[config.mk]
export PLATFORM = ihp-sg13g2
export DESIGN_NAME = branch_resolve_unit_flat
export DESIGN_NICKNAME = d
export VERILOG_FILES = /design/src/rtl/branch_resolve_unit_pkg.sv /design/src/rtl/branch_resolve_unit_if.sv /design/src/rtl/branch_resolve_unit_chunk_cmp.sv /design/src/rtl/branch_resolve_unit.sv /design/src/flat_wrapper.sv
export SDC_FILE = /design/constraint.sdc
export NUM_CORES = 1
export LEC_CHECK = 0
export ABC_AREA = 1
export BUFFER_PORTS_ARGS = -buffer_cell sg13g2_buf_4
export CORE_UTILIZATION = 46
export CTS_CLUSTER_DIAMETER = 120
export DETAILED_ROUTE_END_ITERATION = 8
export MAX_ROUTING_LAYER = Metal4
export PLACE_DENSITY_LB_ADDON = 0.25
export SETUP_SLACK_MARGIN = 0.15
export SYNTH_ARGS = -nofsm -noshare
export SYNTH_HDL_FRONTEND = slang
export SYNTH_SLANG_ARGS = --single-unit
[constraint.sdc]
create_clock -name clk -period 2.63 [get_ports clk]
set_input_delay 0.263 -clock clk [delete_from_list [all_inputs] [get_ports clk]]
set_output_delay 0.263 -clock clk [all_outputs]
set_load 0.05 [all_outputs]
[src/rtl/branch_resolve_unit_pkg.sv]
// ----------------------------------------------------------------------------
// gpu_branch_pkg
//   Shared types and helpers for the branch resolve unit.
//   - RISC-V branch funct3 encodings
//   - FSM state and chunk-compare result enums
//   - small decode helpers used by the top-level FSM
// ----------------------------------------------------------------------------
package gpu_branch_pkg;

  localparam logic [2:0] F3_BEQ  = 3'b000;
  localparam logic [2:0] F3_BNE  = 3'b001;
  localparam logic [2:0] F3_BLT  = 3'b100;
  localparam logic [2:0] F3_BGE  = 3'b101;
  localparam logic [2:0] F3_BLTU = 3'b110;
  localparam logic [2:0] F3_BGEU = 3'b111;

  typedef enum logic [1:0] {IDLE, SCAN, DONE} br_state_t;

  typedef enum logic [1:0] {CMP_EQ, CMP_LT, CMP_GT} cmp_res_t;

  // 010 and 011 are the only unassigned branch encodings.
  function automatic logic is_illegal_f3(input logic [2:0] f3);
    return (f3 == 3'b010) || (f3 == 3'b011);
  endfunction

  // Signed compares are done by flipping both sign bits and comparing unsigned.
  function automatic logic is_signed_cmp(input logic [2:0] f3);
    return (f3 == F3_BLT) || (f3 == F3_BGE);
  endfunction

  function automatic logic branch_taken(input logic [2:0] f3, input cmp_res_t r);
    logic tk;
    tk = 1'b0;
    case (f3)
      F3_BEQ:           tk = (r == CMP_EQ);
      F3_BNE:           tk = (r != CMP_EQ);
      F3_BLT, F3_BLTU:  tk = (r == CMP_LT);
      F3_BGE, F3_BGEU:  tk = (r != CMP_LT);
      default:          tk = 1'b0;
    endcase
    return tk;
  endfunction

endpackage

[src/rtl/branch_resolve_unit_if.sv]
// ----------------------------------------------------------------------------
// branch_resolve_unit_if
//   Request/response bundle of the branch resolve unit.
//   Request side : in_valid, in_ready, rs1, rs2, funct3, pc, imm
//   Response side: out_valid, out_ready, taken, target, illegal
//   master = producer of requests / consumer of results (core side)
//   slave  = the branch resolve unit
// ----------------------------------------------------------------------------
interface branch_resolve_unit_if #(
  parameter int WIDTH    = 32,
  parameter int PC_WIDTH = 32
);
  logic                in_valid;
  logic                in_ready;
  logic [WIDTH-1:0]    rs1;
  logic [WIDTH-1:0]    rs2;
  logic [2:0]          funct3;
  logic [PC_WIDTH-1:0] pc;
  logic [PC_WIDTH-1:0] imm;
  logic                out_valid;
  logic                out_ready;
  logic                taken;
  logic [PC_WIDTH-1:0] target;
  logic                illegal;

  modport master (
    output in_valid, rs1, rs2, funct3, pc, imm, out_ready,
    input  in_ready, out_valid, taken, target, illegal
  );

  modport slave (
    input  in_valid, rs1, rs2, funct3, pc, imm, out_ready,
    output in_ready, out_valid, taken, target, illegal
  );
endinterface

[src/rtl/branch_resolve_unit_chunk_cmp.sv]
// ----------------------------------------------------------------------------
// chunk_cmp
//   Combinational unsigned magnitude compare of one CHUNK-bit slice.
//   a_i, b_i : operand chunks
//   res_o    : CMP_EQ / CMP_LT / CMP_GT of a_i relative to b_i
// ----------------------------------------------------------------------------
module chunk_cmp
  import gpu_branch_pkg::*;
#(
  parameter int CHUNK = 8
) (
  input  logic [CHUNK-1:0] a_i,
  input  logic [CHUNK-1:0] b_i,
  output cmp_res_t         res_o
);

  always_comb begin
    res_o = CMP_EQ;
    if (a_i > b_i)      res_o = CMP_GT;
    else if (a_i < b_i) res_o = CMP_LT;
  end

endmodule

[src/rtl/branch_resolve_unit.sv]
// ----------------------------------------------------------------------------
// branch_resolve_unit
//   Resolves a RISC-V conditional branch: taken/not-taken plus target = pc+imm.
//   Operands are compared CHUNK bits per cycle, MSB chunk first, stopping at
//   the first chunk that differs. One operation in flight at a time.
//   clk   : rising-edge clock
//   rst_n : asynchronous active-low reset
//   flush : synchronous abort, returns to IDLE and clears the result
//   bus   : slave side of branch_resolve_unit_if (request + result handshakes)
// ----------------------------------------------------------------------------
module branch_resolve_unit
  import gpu_branch_pkg::*;
#(
  parameter int WIDTH    = 32,
  parameter int CHUNK    = 8,
  parameter int PC_WIDTH = 32
) (
  input  logic                 clk,
  input  logic                 rst_n,
  input  logic                 flush,
  branch_resolve_unit_if.slave bus
);

  localparam int NCHUNK = WIDTH / CHUNK;
  localparam int IDX_W  = (NCHUNK > 1) ? $clog2(NCHUNK) : 1;
  localparam logic [IDX_W-1:0] IDX_TOP = IDX_W'(NCHUNK - 1);

  br_state_t           state_q;
  logic [WIDTH-1:0]    a_q, b_q;
  logic [WIDTH-1:0]    a_d, b_d;
  logic [2:0]          f3_q;
  logic [IDX_W-1:0]    idx_q;
  logic                in_ready_q;
  logic                out_valid_q;
  logic                taken_q;
  logic                illegal_q;
  logic [PC_WIDTH-1:0] target_q;
  logic [PC_WIDTH-1:0] target_d;
  logic [CHUNK-1:0]    a_chunk, b_chunk;
  cmp_res_t            cmp_res;
  logic                scan_last;

  // Flipping both sign bits maps two's-complement order onto unsigned order,
  // so a single unsigned chunk comparator serves every branch type.
  always_comb begin
    a_d = bus.rs1;
    b_d = bus.rs2;
    a_d[WIDTH-1] = bus.rs1[WIDTH-1] ^ is_signed_cmp(bus.funct3);
    b_d[WIDTH-1] = bus.rs2[WIDTH-1] ^ is_signed_cmp(bus.funct3);
  end

  assign target_d = bus.pc + bus.imm;

  assign a_chunk = a_q[idx_q*CHUNK +: CHUNK];
  assign b_chunk = b_q[idx_q*CHUNK +: CHUNK];

  chunk_cmp #(.CHUNK(CHUNK)) u_chunk_cmp (
    .a_i   (a_chunk),
    .b_i   (b_chunk),
    .res_o (cmp_res)
  );

  // A differing chunk decides the order; equal chunks decide only at index 0.
  assign scan_last = (cmp_res != CMP_EQ) || (idx_q == '0);

  always_ff @(posedge clk or negedge rst_n) begin
    if (!rst_n) begin
      state_q     <= IDLE;
      a_q         <= '0;
      b_q         <= '0;
      f3_q        <= '0;
      idx_q       <= '0;
      in_ready_q  <= 1'b0;
      out_valid_q <= 1'b0;
      taken_q     <= 1'b0;
      illegal_q   <= 1'b0;
      target_q    <= '0;
    end else if (flush) begin
      state_q     <= IDLE;
      in_ready_q  <= 1'b1;
      out_valid_q <= 1'b0;
      taken_q     <= 1'b0;
      illegal_q   <= 1'b0;
      target_q    <= '0;
    end else begin
      case (state_q)
        IDLE: begin
          in_ready_q <= 1'b1;
          if (bus.in_valid && in_ready_q) begin
            a_q        <= a_d;
            b_q        <= b_d;
            f3_q       <= bus.funct3;
            idx_q      <= IDX_TOP;
            target_q   <= target_d;
            in_ready_q <= 1'b0;
            if (is_illegal_f3(bus.funct3)) begin
              state_q     <= DONE;
              out_valid_q <= 1'b1;
              taken_q     <= 1'b0;
              illegal_q   <= 1'b1;
            end else begin
              state_q <= SCAN;
            end
          end
        end
        SCAN: begin
          if (scan_last) begin
            state_q     <= DONE;
            out_valid_q <= 1'b1;
            taken_q     <= branch_taken(f3_q, cmp_res);
          end else begin
            idx_q <= idx_q - 1'b1;
          end
        end
        DONE: begin
          if (bus.out_ready) begin
            state_q     <= IDLE;
            in_ready_q  <= 1'b1;
            out_valid_q <= 1'b0;
            taken_q     <= 1'b0;
            illegal_q   <= 1'b0;
          end
        end
        default: begin
          state_q    <= IDLE;
          in_ready_q <= 1'b1;
        end
      endcase
    end
  end

  // The target register is loaded on accept; gating it keeps the result bus
  // at zero whenever no result is being offered.
  assign bus.in_ready  = in_ready_q;
  assign bus.out_valid = out_valid_q;
  assign bus.taken     = taken_q;
  assign bus.illegal   = illegal_q;
  assign bus.target    = out_valid_q ? target_q : '0;

endmodule

[src/flat_wrapper.sv]
// flat-port wrapper written by rule: the top's interface ports become plain ports
module branch_resolve_unit_flat import gpu_branch_pkg::*;
#(
  parameter int WIDTH    = 32,
  parameter int CHUNK    = 8,
  parameter int PC_WIDTH = 32
)
  (clk, rst_n, flush, bus_in_valid, bus_rs1, bus_rs2, bus_funct3, bus_pc, bus_imm, bus_out_ready, bus_in_ready, bus_out_valid, bus_taken, bus_target, bus_illegal);
  branch_resolve_unit_if #(.WIDTH(WIDTH), .PC_WIDTH(PC_WIDTH)) bus_i ();
  input  logic clk;
  input  logic rst_n;
  input  logic flush;
  input wire logic [$bits(bus_i.in_valid)-1:0] bus_in_valid;
  input wire logic [$bits(bus_i.rs1)-1:0] bus_rs1;
  input wire logic [$bits(bus_i.rs2)-1:0] bus_rs2;
  input wire logic [$bits(bus_i.funct3)-1:0] bus_funct3;
  input wire logic [$bits(bus_i.pc)-1:0] bus_pc;
  input wire logic [$bits(bus_i.imm)-1:0] bus_imm;
  input wire logic [$bits(bus_i.out_ready)-1:0] bus_out_ready;
  output wire logic [$bits(bus_i.in_ready)-1:0] bus_in_ready;
  output wire logic [$bits(bus_i.out_valid)-1:0] bus_out_valid;
  output wire logic [$bits(bus_i.taken)-1:0] bus_taken;
  output wire logic [$bits(bus_i.target)-1:0] bus_target;
  output wire logic [$bits(bus_i.illegal)-1:0] bus_illegal;
  assign bus_i.in_valid = bus_in_valid;
  assign bus_i.rs1 = bus_rs1;
  assign bus_i.rs2 = bus_rs2;
  assign bus_i.funct3 = bus_funct3;
  assign bus_i.pc = bus_pc;
  assign bus_i.imm = bus_imm;
  assign bus_i.out_ready = bus_out_ready;
  assign bus_in_ready = bus_i.in_ready;
  assign bus_out_valid = bus_i.out_valid;
  assign bus_taken = bus_i.taken;
  assign bus_target = bus_i.target;
  assign bus_illegal = bus_i.illegal;
  branch_resolve_unit #(.WIDTH(WIDTH), .CHUNK(CHUNK), .PC_WIDTH(PC_WIDTH)) u_core (.clk(clk), .rst_n(rst_n), .flush(flush), .bus(bus_i));
endmodule
# Word level (Yosys, flattened, before mapping)
# Index checks and enable logic that the tools add are counted.
# Widths: inputs -> output; s select.
# word_totals
word_cells	95
register_bits	107
in_bits	136
# classes
shifts	2
n_lt_le_gt_ge	2
n_mux	33
n_bitwise	3
n_eq_ne	20
n_addsub	2
n_reduce_logical	23
# ops
op	n
$mux 32	4
$shiftx 32x6->8	2
$add 32x32->32	1
$eq 3x3->1 const B	6
$mux 2	8
$mux 1	14
$ne 3x2->1 const B	3
$pmux 1 s3	3
$gt 8x8->1	1
$lt 8x8->1	1
$reduce_and 4->1	2
$reduce_bool 2->1	4
$eq 3x2->1 const B	2
$logic_not 2->1	3
$pmux 2 s3	1
$reduce_and 3->1	2
$reduce_and 5->1	1
$eq 2x1->1 const B	2
$ne 2x1->1 const B	2
$ne 2x2->1 const B	2
$pmux 1 s4	1
$pmux 2 s2	1
$reduce_and 2->1	2
$reduce_bool 4->1	1
other kinds (12)	16

# Logic depth before layout (Yosys ltp)
# Gate-level depths: netlist of the first run.
# logic_depth
depth_word	9
ltp_mapped	36

# By module
# From an unflattened synthesis of the first run, not the netlist that was laid out.
# unflattened
hier_cells	846
area_unflattened_um2	11834.7
# modules_own_cells
module	instances	cells_per_inst	area_per_inst_um2
branch_resolve_unit	1	796	11397.4
chunk_cmp	1	50	437.3

# Worst setup path after synthesis of the first run
# No wires, ideal clock.
# synth_path
kind	in2reg
startpoint	input bus_pc[0]
endpoint	register u_core.target_q[31]
stages	36
required_time_ns	2.513
slack_ns	0.238
arrival_time_ns	2.276
path_cell_list	nand2_2 -> o21ai_1 -> nand2_2 -> nand2_2 -> nand2_2 -> nand2_2 -> nand3_1 -> nand2_2 -> nand3_1 -> nand2_2 -> nand3_1 -> nand2_2 -> nand3_1 -> nand2_2 -> nand2_2 -> nand2_2 -> nand2_1 -> nand2_2 -> nand2_2 -> nand2_2 -> nand2_1 -> nand2_2 -> nand2_2 -> nand2_2 -> nand2_1 -> nand2_2 -> nand2_2 -> nand2_2 -> nand2_1 -> nand2_2 -> nand2_2 -> nand2_2 -> nand2_2 -> nand2_2 -> nand3_1 -> nand2_1
# synth_between
elab_chain_len	4
# synth_lines
item	line	text
start, declared	flat_wrapper.sv:17	input wire logic [$bits(bus_i.pc)-1:0] bus_pc;
$add 32x32->32	branch_resolve_unit.sv:52	assign target_d = bus.pc + bus.imm;
$mux 32	branch_resolve_unit.sv:89	if (bus.in_valid && in_ready_q) begin
$mux 32	branch_resolve_unit.sv:86	case (state_q)
$mux 32	branch_resolve_unit.sv:78	end else if (flush) begin
end signal, assigned	branch_resolve_unit.sv:94	target_q <= target_d;
end, declared	branch_resolve_unit.sv:37	logic [PC_WIDTH-1:0] target_q;
# Every way passes these cells. The select of a mux whose other input is x is not followed.
# A chain may end at the register's enable or synchronous reset.

# Worst setup path after layout of the first run
# layout_path
startpoint	input bus_imm[0]
endpoint	register u_core.target_q[30]
# layout_between
elab_chain_len	4
# layout_lines
item	line	text
start, declared	flat_wrapper.sv:18	input wire logic [$bits(bus_i.imm)-1:0] bus_imm;
$add 32x32->32	branch_resolve_unit.sv:52	
$mux 32	branch_resolve_unit.sv:89	
$mux 32	branch_resolve_unit.sv:86	
$mux 32	branch_resolve_unit.sv:78	
# Every way passes these cells. The select of a mux whose other input is x is not followed.

==> results of run 1 <==
==> final cells by class <==
cell class | instances | area (sq um) | share of cell area
Sequential cell | 107 | 5240 | 0.340
Clock inverter | 5 | 27.2 | 0.00176
Clock buffer | 17 | 749 | 0.0486
Multi-Input combinational cell | 592 | 5480 | 0.355
Timing Repair Buffer | 253 | 3140 | 0.204
Inverter | 144 | 791 | 0.0513
==> tightest hold or removal path, cell delays in order <==
cell	delay (ns)
buf_4	0.06
nand2_1	0.03
o21ai_1	0.04
==> repair_timing <==
item,CTS,global route
setup endpoints to repair,0,3
gates resized for setup,0,5
setup buffers,0,18
==> layer usage <==
layer   up-vias  track usage  routed length (um)  share of wire
Metal2     2657        0.216               13500           0.54
Metal3       71        0.143               11100           0.44
Metal5        -            -                   0              0
Metal4        0     0.000695                 420          0.017
Metal1     3332            -                   -              -
==> cell families after synthesis <==
| family | Yosys count | synth area share |
|---|---|---|
| buffers and inverters | 175 | 0.0891 |
| AOI/OAI and AO/OA | 182 | 0.143 |
| xor gates and xnor gates | 14 | 0.0173 |
| DFF | 107 | 0.445 |
| muxes | 34 | 0.0524 |
| and+or+nand+nor | 362 | 0.252 |
==> stage by stage <==
stage	TNS (ns)	utilization	instances
after floorplan	0	-	874
after global placement	0	0.586	1078
after detailed placement	-0.154	0.586	1078
after CTS	0	0.617	1100
after global routing	0	0.625	1118
final	0	0.625	1118
==> sequential cells by signal, indices dropped and copies added (netlist names) <==
| signal | cells |
|---|---|
| u_core.b_q | 32 |
| u_core.state_q | 2 |
| u_core.bus.taken | 1 |
| u_core.a_q | 32 |
| u_core.target_q | 32 |
| u_core.f3_q | 3 |
| u_core.bus.in_ready | 1 |
| u_core.bus.illegal | 1 |
| u_core.idx_q | 2 |
| u_core.bus.out_valid | 1 |
==> Yosys cell counts <==
master,instances,area (sq um)
nand2_1,186,1350
inv_1,140,762
dfrbpq_1,107,5240
o21ai_1,105,953
a21oi_1,59,535
nor2_1,58,421
nand2_2,39,425
mux2_1,34,617
nand3_1,31,281
buf_1,29,210
a22oi_1,15,163
nand2b_1,15,136
or2_2,7,76.2
xnor2_1,7,102
xor2_1,7,102
nand2b_2,6,87.1
and2_1,5,45.4
nor2b_1,5,45.4
inv_2,4,29.0
a21o_1,3,38.1
nor3_1,3,27.2
buf_8,2,47.2
nor4_1,2,21.8
or2_1,2,18.1
nand3b_1,1,12.7
nand4_1,1,10.9
nor2_2,1,10.9
==> worst max path at each step <==
| stage | start | end | slack (ns) | depth (start not counted) |
|---|---|---|---|---|
| 2_1_floorplan | bus_pc[0] | u_core.target_q[31]$_DFFE_PN0P_ | 0.24 | 36 |
| 3_3_place_gp | bus_pc[0] | u_core.target_q[31]$_DFFE_PN0P_ | 0.01 | 37 |
| 3_5_place_dp | bus_pc[0] | u_core.target_q[30]$_DFFE_PN0P_ | -0.08 | 34 |
| 4_1_cts | bus_pc[0] | u_core.target_q[30]$_DFFE_PN0P_ | 0.23 | 34 |
| 5_1_grt | bus_imm[0] | u_core.target_q[30]$_DFFE_PN0P_ | 0.03 | 35 |
| 6_report | bus_imm[0] | u_core.target_q[30]$_DFFE_PN0P_ | 0.26 | 35 |
==> where the power goes <==
group          switching (mW)  internal [mW]
Clock                   0.461          0.915
Combinational            1.11          0.810
Sequential              0.186           3.04
Total                    1.76           4.77
==> results.toml, run 1 <==
[outcome]
outcome = "complete, but fails checks"
violations = "fanout limit"

[logic_synthesis]
ys_seq_area_frac = 0.445
syn-num-nets = 1010
postSynthRegisterBits = 107
ys_warn_count = 1
syn_avg_cell_area_sq_um = 13.5
syn_area_sq_um = 11800
syn_inst = 874
synth_cell_types = 27

[clocking]
cts_made_buffers = 17
cts.sinks = 107
clk_latency_ns = 0.29
cts_hold_buf = 0
cts_root_buf = "buf_8"
cts_max_level = 4
path_clk_slew_ns = 0.03
clk_path_buf_depth = 2
tritoncts = "done"

[cells_and_area]
layout_commonest_cell = "nand2_1"
syn2layout_area_growth_pct = 31.1
most-common-layout-cells = "nand2_1, buf_4, inv_1, dfrbpq_1, o21ai_1"
fin_area_sq_um = 15400
nets = 1251
final_layout_size_suffix_gt1_frac = 0.222
n_antenna_cell = 0
fillers = 1310

[global_route]
overflow = 0
grt_pass1_vias = 6272
grt_use_total = 0.122
antenna_found_initial = 0
grt_max_degree = 17
grt_pass1_wl_um = 39500

[min_path]
hold_depth = 3
min_to = "u_core.b_q[22]$_DFFE_PN0P_"
hold_start = "bus_rs2[22]"
hp-class = "input port to flop"

[sta]
postLayoutSetupSlackWorst_ns = 0.255
slew_headroom = 0.895
hold_viol = 0
finalMaxSlewViolations = 0
max_freq_mhz = 421
finClkSkew_ns = 0.00437
tightestPinTransition_ns = 0.263
grt_setup_unrepaired = "yes"
whs_ns = 0.134
setup_viol = 0
layout_worst_path_cycle_share = 0.903
drv_fanout = 1
period_minus_slack_ns = 2.37

[critical_path]
r2r_slack_ns = 0.51
cp_max_fo = 3
crit_path_end_kind = "flop"
timing.rr.start = "u_core.idx_q[0]$_DFFE_PN0P_"
crit_required_ns = 2.80
r2r_end = "u_core.bus.taken$_DFFE_PN0P_"
max_stage_delay_ns = 0.14
cpMostUsedCell = "nand2_2"
path_class = "input port to flop"
startpoint_type = "input port"
cp.arrival_ns = 2.55
cpLargestDelayFamily = "simple AND/OR/NAND/NOR gates"
slowest_stage = "o21ai_1"
r2r_cells = 18
crit_buf_inv = 1

[floorplan]
die_y_um = 195
die_area_sq_um = 38000
ioPinCount = 172
core_sq_um = 24700
tap_cells = 0
rows = 41
dieWidth_um = 195
start_util = 0.476

[route]
vias = 6060
drt_first_pass_iters = 5
avgViaCountPerCell = 5.42
routed_wl_um = 25000
drc = 0
drtIter0Drc = 304
wl_per_cell_um = 22.4
ant_nets = 0

[power_and_ir_drop]
vdd_drop_max_v = 0.00668
powerDensity_nw_per_um2 = 423
power.leakage_nw = 689
power_mw = 6.53

[place]
place_ws_ns = -0.0759
gp_congestion = 0.684
dpl_cell_area_sq_um = 14500
io_buffers = 171
dp.final_hpwl_um = 20700

[run]
maxCapViolCount = 0
Power figures use the tool's default switching activity.
==> run 2: changes to the inputs <==
CELL_PAD_IN_SITES_DETAIL_PLACEMENT = 0   (was not set)
CELL_PAD_IN_SITES_GLOBAL_PLACEMENT = 1   (was not set)
CORE_UTILIZATION = 42   (was 46)
==> results.toml, run 2 (synthesized netlist as in run 1, its figures left out) <==
[sta]
finClkSkew_ns = 0.00285
grt_setup_unrepaired = "yes"
slew_headroom = 0.858
setup_viol = 0
layout_worst_path_cycle_share = 0.914
period_minus_slack_ns = 2.40
hold_viol = 0
tightestPinTransition_ns = 0.356
whs_ns = 0.127
drv_fanout = 1
max_freq_mhz = 416
finalMaxSlewViolations = 0

[global_route]
grt_pass1_vias = 6444
antenna_found_initial = 0
grt_pass1_wl_um = 39400
overflow = 0
grt_use_total = 0.114
grt_max_degree = 17

[clocking]
cts_max_level = 4
path_clk_slew_ns = 0.03
cts.sinks = 107
cts_made_buffers = 17
cts_hold_buf = 0
clk_path_buf_depth = 2
tritoncts = "done"
cts_root_buf = "buf_8"
clk_latency_ns = 0.30

[critical_path]
max_stage_delay_ns = 0.15
cpMostUsedCell = "nand2_2"
startpoint_type = "input port"
crit_path_end_kind = "flop"
cp.arrival_ns = 2.59
crit_required_ns = 2.81
critPathLaunch = "bus_imm[1]"
timing.rr.start = "u_core.idx_q[0]$_DFFE_PN0P_"
path_class = "input port to flop"
slowest_stage = "o21ai_1"
cp_max_fo = 3

[place]
dpl_cell_area_sq_um = 14500
gp_congestion = 0.651
dp.final_hpwl_um = 20800
io_buffers = 171

[route]
avgViaCountPerCell = 5.35
drc = 0
wl_per_cell_um = 22.2
routed_wl_um = 24700
drt_first_pass_iters = 4
drtIter0Drc = 187
vias = 5951
ant_nets = 0

[cells_and_area]
syn2layout_area_growth_pct = 30.7
final_layout_size_suffix_gt1_frac = 0.227
nets = 1245
fin_area_sq_um = 15400
reg_top3 = "u_core.a_q (32), u_core.b_q (32), u_core.target_q (32)"
utilization = 0.566
n_antenna_cell = 0
most-common-layout-cells = "nand2_1, buf_4, inv_1, dfrbpq_1, o21ai_1"
layout_commonest_cell = "nand2_1"

[floorplan]
ioPinCount = 172
die_y_um = 202
dieWidth_um = 202
core_sq_um = 27200
die_area_sq_um = 41000
start_util = 0.433
rows = 43
tap_cells = 0

[run]
maxCapViolCount = 0

[power_and_ir_drop]
vdd_drop_max_v = 0.00859
power_mw = 6.51
powerDensity_nw_per_um2 = 423
power.leakage_nw = 831

[min_path]
hp-class = "input port to flop"
hold_start = "bus_rs2[1]"

[outcome]
violations = "fanout limit"
outcome = "complete, but fails checks"
-- run 2: changes by cell type in the layout (fill, tap and decap cells not counted), sizes merged --
cell | before | now
buf | 270 | 264
-- run 2: worst paths after layout --
| check | endpoint | slack [ns] | cells after the start |
|---|---|---|---|
| min in group asynchronous | u_core.b_q[26]$_DFFE_PN0P_ | 0.18 | 1 |
| worst max register to register | u_core.bus.taken$_DFFE_PN0P_ | 0.52 | 19 |
| worst min-delay path | u_core.b_q[1]$_DFFE_PN0P_ | 0.13 | 3 |
| worst min register to register | u_core.target_q[18]$_DFFE_PN0P_ | 0.29 | 2 |
| max in group asynchronous | u_core.b_q[23]$_DFFE_PN0P_ | 1.69 | 4 |
| worst max-delay path | u_core.target_q[31]$_DFFE_PN0P_ | 0.23 | 38 |
-- run 2: what timing repair did --
action                                  4_1_cts  5_1_grt
setup buffers                                 0        9
resized for setup                             0        7
endpoints found under the setup margin        0        4
-- run 2: power by group --
group	switching [mW]	total [mW]	internal, mW
Combinational	1.10	1.91	0.804
Clock	0.459	1.38	0.916
Sequential	0.181	3.22	3.04
-- run 2: metrics by stage --
stage               TNS [ns]  cells  setup WS, ns
CTS                        0   1103         0.247
floorplan                  0    874         0.238
global route         -0.0169   1112       -0.0169
finish                     0   1112         0.225
detailed placement    -0.117   1081       -0.0647
global placement     -0.0327   1081       -0.0255
-- run 2: metal layers --
metal | wire length, um | vias to the layer above | GRT usage
Metal5 | 0 | - | -
Metal1 | - | 3324 | -
Metal4 | 152 | 0 | 0
Metal3 | 11800 | 31 | 0.143
Metal2 | 12800 | 2596 | 0.191
-- run 2: cell type report --
class	instances	area, sq um
flip-flops and latches	107	5240
clock buffers	17	749
multi-input cells	592	5490
clock inverters	5	27.2
inverters	144	791
fillers	1572	11800
repair buffers	247	3080
-- run 2: worst max-delay path, delay by kind of cell --
family / cells / cell delay, ns
and+or+nand+nor: 35 / 2.02
AOI/OAI and AO/OA: 1 / 0.15
buffers and inverters: 2 / 0.19
==> run 3: changes to the inputs <==
PLACE_DENSITY_LB_ADDON = 0.3   (was 0.25)
==> results.toml, run 3 (synthesized netlist as in run 1, its figures left out) <==
[global_route]
antenna_found_initial = 0
grt_use_total = 0.117
grt_pass1_wl_um = 40400
grt_max_degree = 17
grt_pass1_vias = 6423
overflow = 0

[route]
routed_wl_um = 26800
vias = 6409
drtIter0Drc = 238
drc = 0
wl_metal3_um = 12300
wl_metal4_um = 683
metal2Wirelength_um = 13900
drt_first_pass_iters = 4
avgViaCountPerCell = 5.36
ant_nets = 0
wl_per_cell_um = 22.4

[clocking]
cts_root_buf = "buf_8"
cts_made_buffers = 17
clk_path_buf_depth = 2
clk_latency_ns = 0.30
path_clk_slew_ns = 0.03
cts.sinks = 107
tritoncts = "done"
cts_max_level = 4

[sta]
finalMaxSlewViolations = 0
slew_headroom = 0.828
setup_tns_ns = -0.00755
max_freq_mhz = 379
tightestPinTransition_ns = 0.431
drv_fanout = 1
hold_viol = 0
period_minus_slack_ns = 2.64
finClkSkew_ns = 0.00396
layout_worst_path_cycle_share = 1.00
postLayoutSetupSlackWorst_ns = -0.00755
whs_ns = 0.127
grt_setup_unrepaired = "yes"
setup_viol = 1

[cells_and_area]
most-common-layout-cells = "nand2_1, buf_4, buf_1, inv_1, dfrbpq_1"
fin_cells = 1196
utilization = 0.590
nets = 1329
reg_top3 = "u_core.a_q (32), u_core.b_q (32), u_core.target_q (32)"
fin_area_sq_um = 16000
n_antenna_cell = 0
final_layout_size_suffix_gt1_frac = 0.212
syn2layout_area_growth_pct = 36.1
layout_commonest_cell = "nand2_1"

[floorplan]
start_util = 0.433
tap_cells = 0
core_sq_um = 27200
dieWidth_um = 202
die_y_um = 202
ioPinCount = 172
rows = 43
die_area_sq_um = 41000

[critical_path]
path_class = "input port to flop"
max_stage_delay_ns = 0.15
crit_required_ns = 2.80
cpMostUsedCell = "buf_1"
startpoint_type = "input port"
cp_max_fo = 2
cp.arrival_ns = 2.81
crit_path_end_kind = "flop"
slowest_stage = "o21ai_1"
r2r_slack_ns = 0.57

[min_path]
hp-class = "input port to flop"

[outcome]
violations = "fanout limit, setup timing"
outcome = "complete, but fails checks"

[place]
dp.final_hpwl_um = 21200
gp_congestion = 0.677
io_buffers = 171
dp_cells = 1081
dpl_cell_area_sq_um = 14500
place_ws_ns = -0.0907

[power_and_ir_drop]
power_mw = 6.60
powerDensity_nw_per_um2 = 412
power.leakage_nw = 798
vdd_drop_max_v = 0.00735

[run]
maxCapViolCount = 0
run 3: final timing paths:
check	startpoint	end	cells past startpoint
setup / recovery	bus_imm[0]	u_core.target_q[6]$_DFFE_PN0P_	35
hold / removal	bus_rs1[7]	u_core.a_q[7]$_DFFE_PN0P_	3
setup reg to reg	u_core.idx_q[1]$_DFFE_PN0P_	u_core.bus.taken$_DFFE_PN0P_	19
hold reg to reg	u_core.target_q[16]$_DFFE_PN0P_	u_core.target_q[16]$_DFFE_PN0P_	2
max in group asynchronous	rst_n	u_core.target_q[14]$_DFFE_PN0P_	4
min in group asynchronous	rst_n	u_core.b_q[25]$_DFFE_PN0P_	1
run 3: where the power goes:
group | total, mW | switching [mW] | internal [mW]
logic | 1.98 | 1.13 | 0.848
registers | 3.24 | 0.192 | 3.04
clock network | 1.38 | 0.463 | 0.916
total | 6.60 | 1.79 | 4.81
run 3: layer usage:
metal / GRT usage / vias to the layer above / share of wire
Metal1: - / 3499 / -
Metal2: 0.202 / 2807 / 0.52
Metal3: 0.141 / 103 / 0.46
Metal4: 0 / 0 / 0.025
Metal5: - / - / 0
run 3: layout make-up:
| class | count | area (sq um) |
|---|---|---|
| Fill cell | 1544 | 11100 |
| Multi-Input combinational cell | 592 | 5490 |
| Timing Repair Buffer | 331 | 3720 |
| Sequential cell | 107 | 5240 |
| Inverter | 144 | 791 |
| Clock inverter | 5 | 27.2 |
| Clock buffer | 17 | 749 |
run 3: timing repair:
item,CTS,global route
endpoints found under the hold margin,0,0
hold buffers,0,0
setup buffers,0,93
setup endpoints to repair,0,4
gates resized for setup,0,9
run 3: critical path: cells and delay by family:
kind,cells,cell delay (ns)
buffers and inverters,24,1.63
AO/OA/AOI/OAI,4,0.41
AND/OR/NAND/NOR,7,0.52
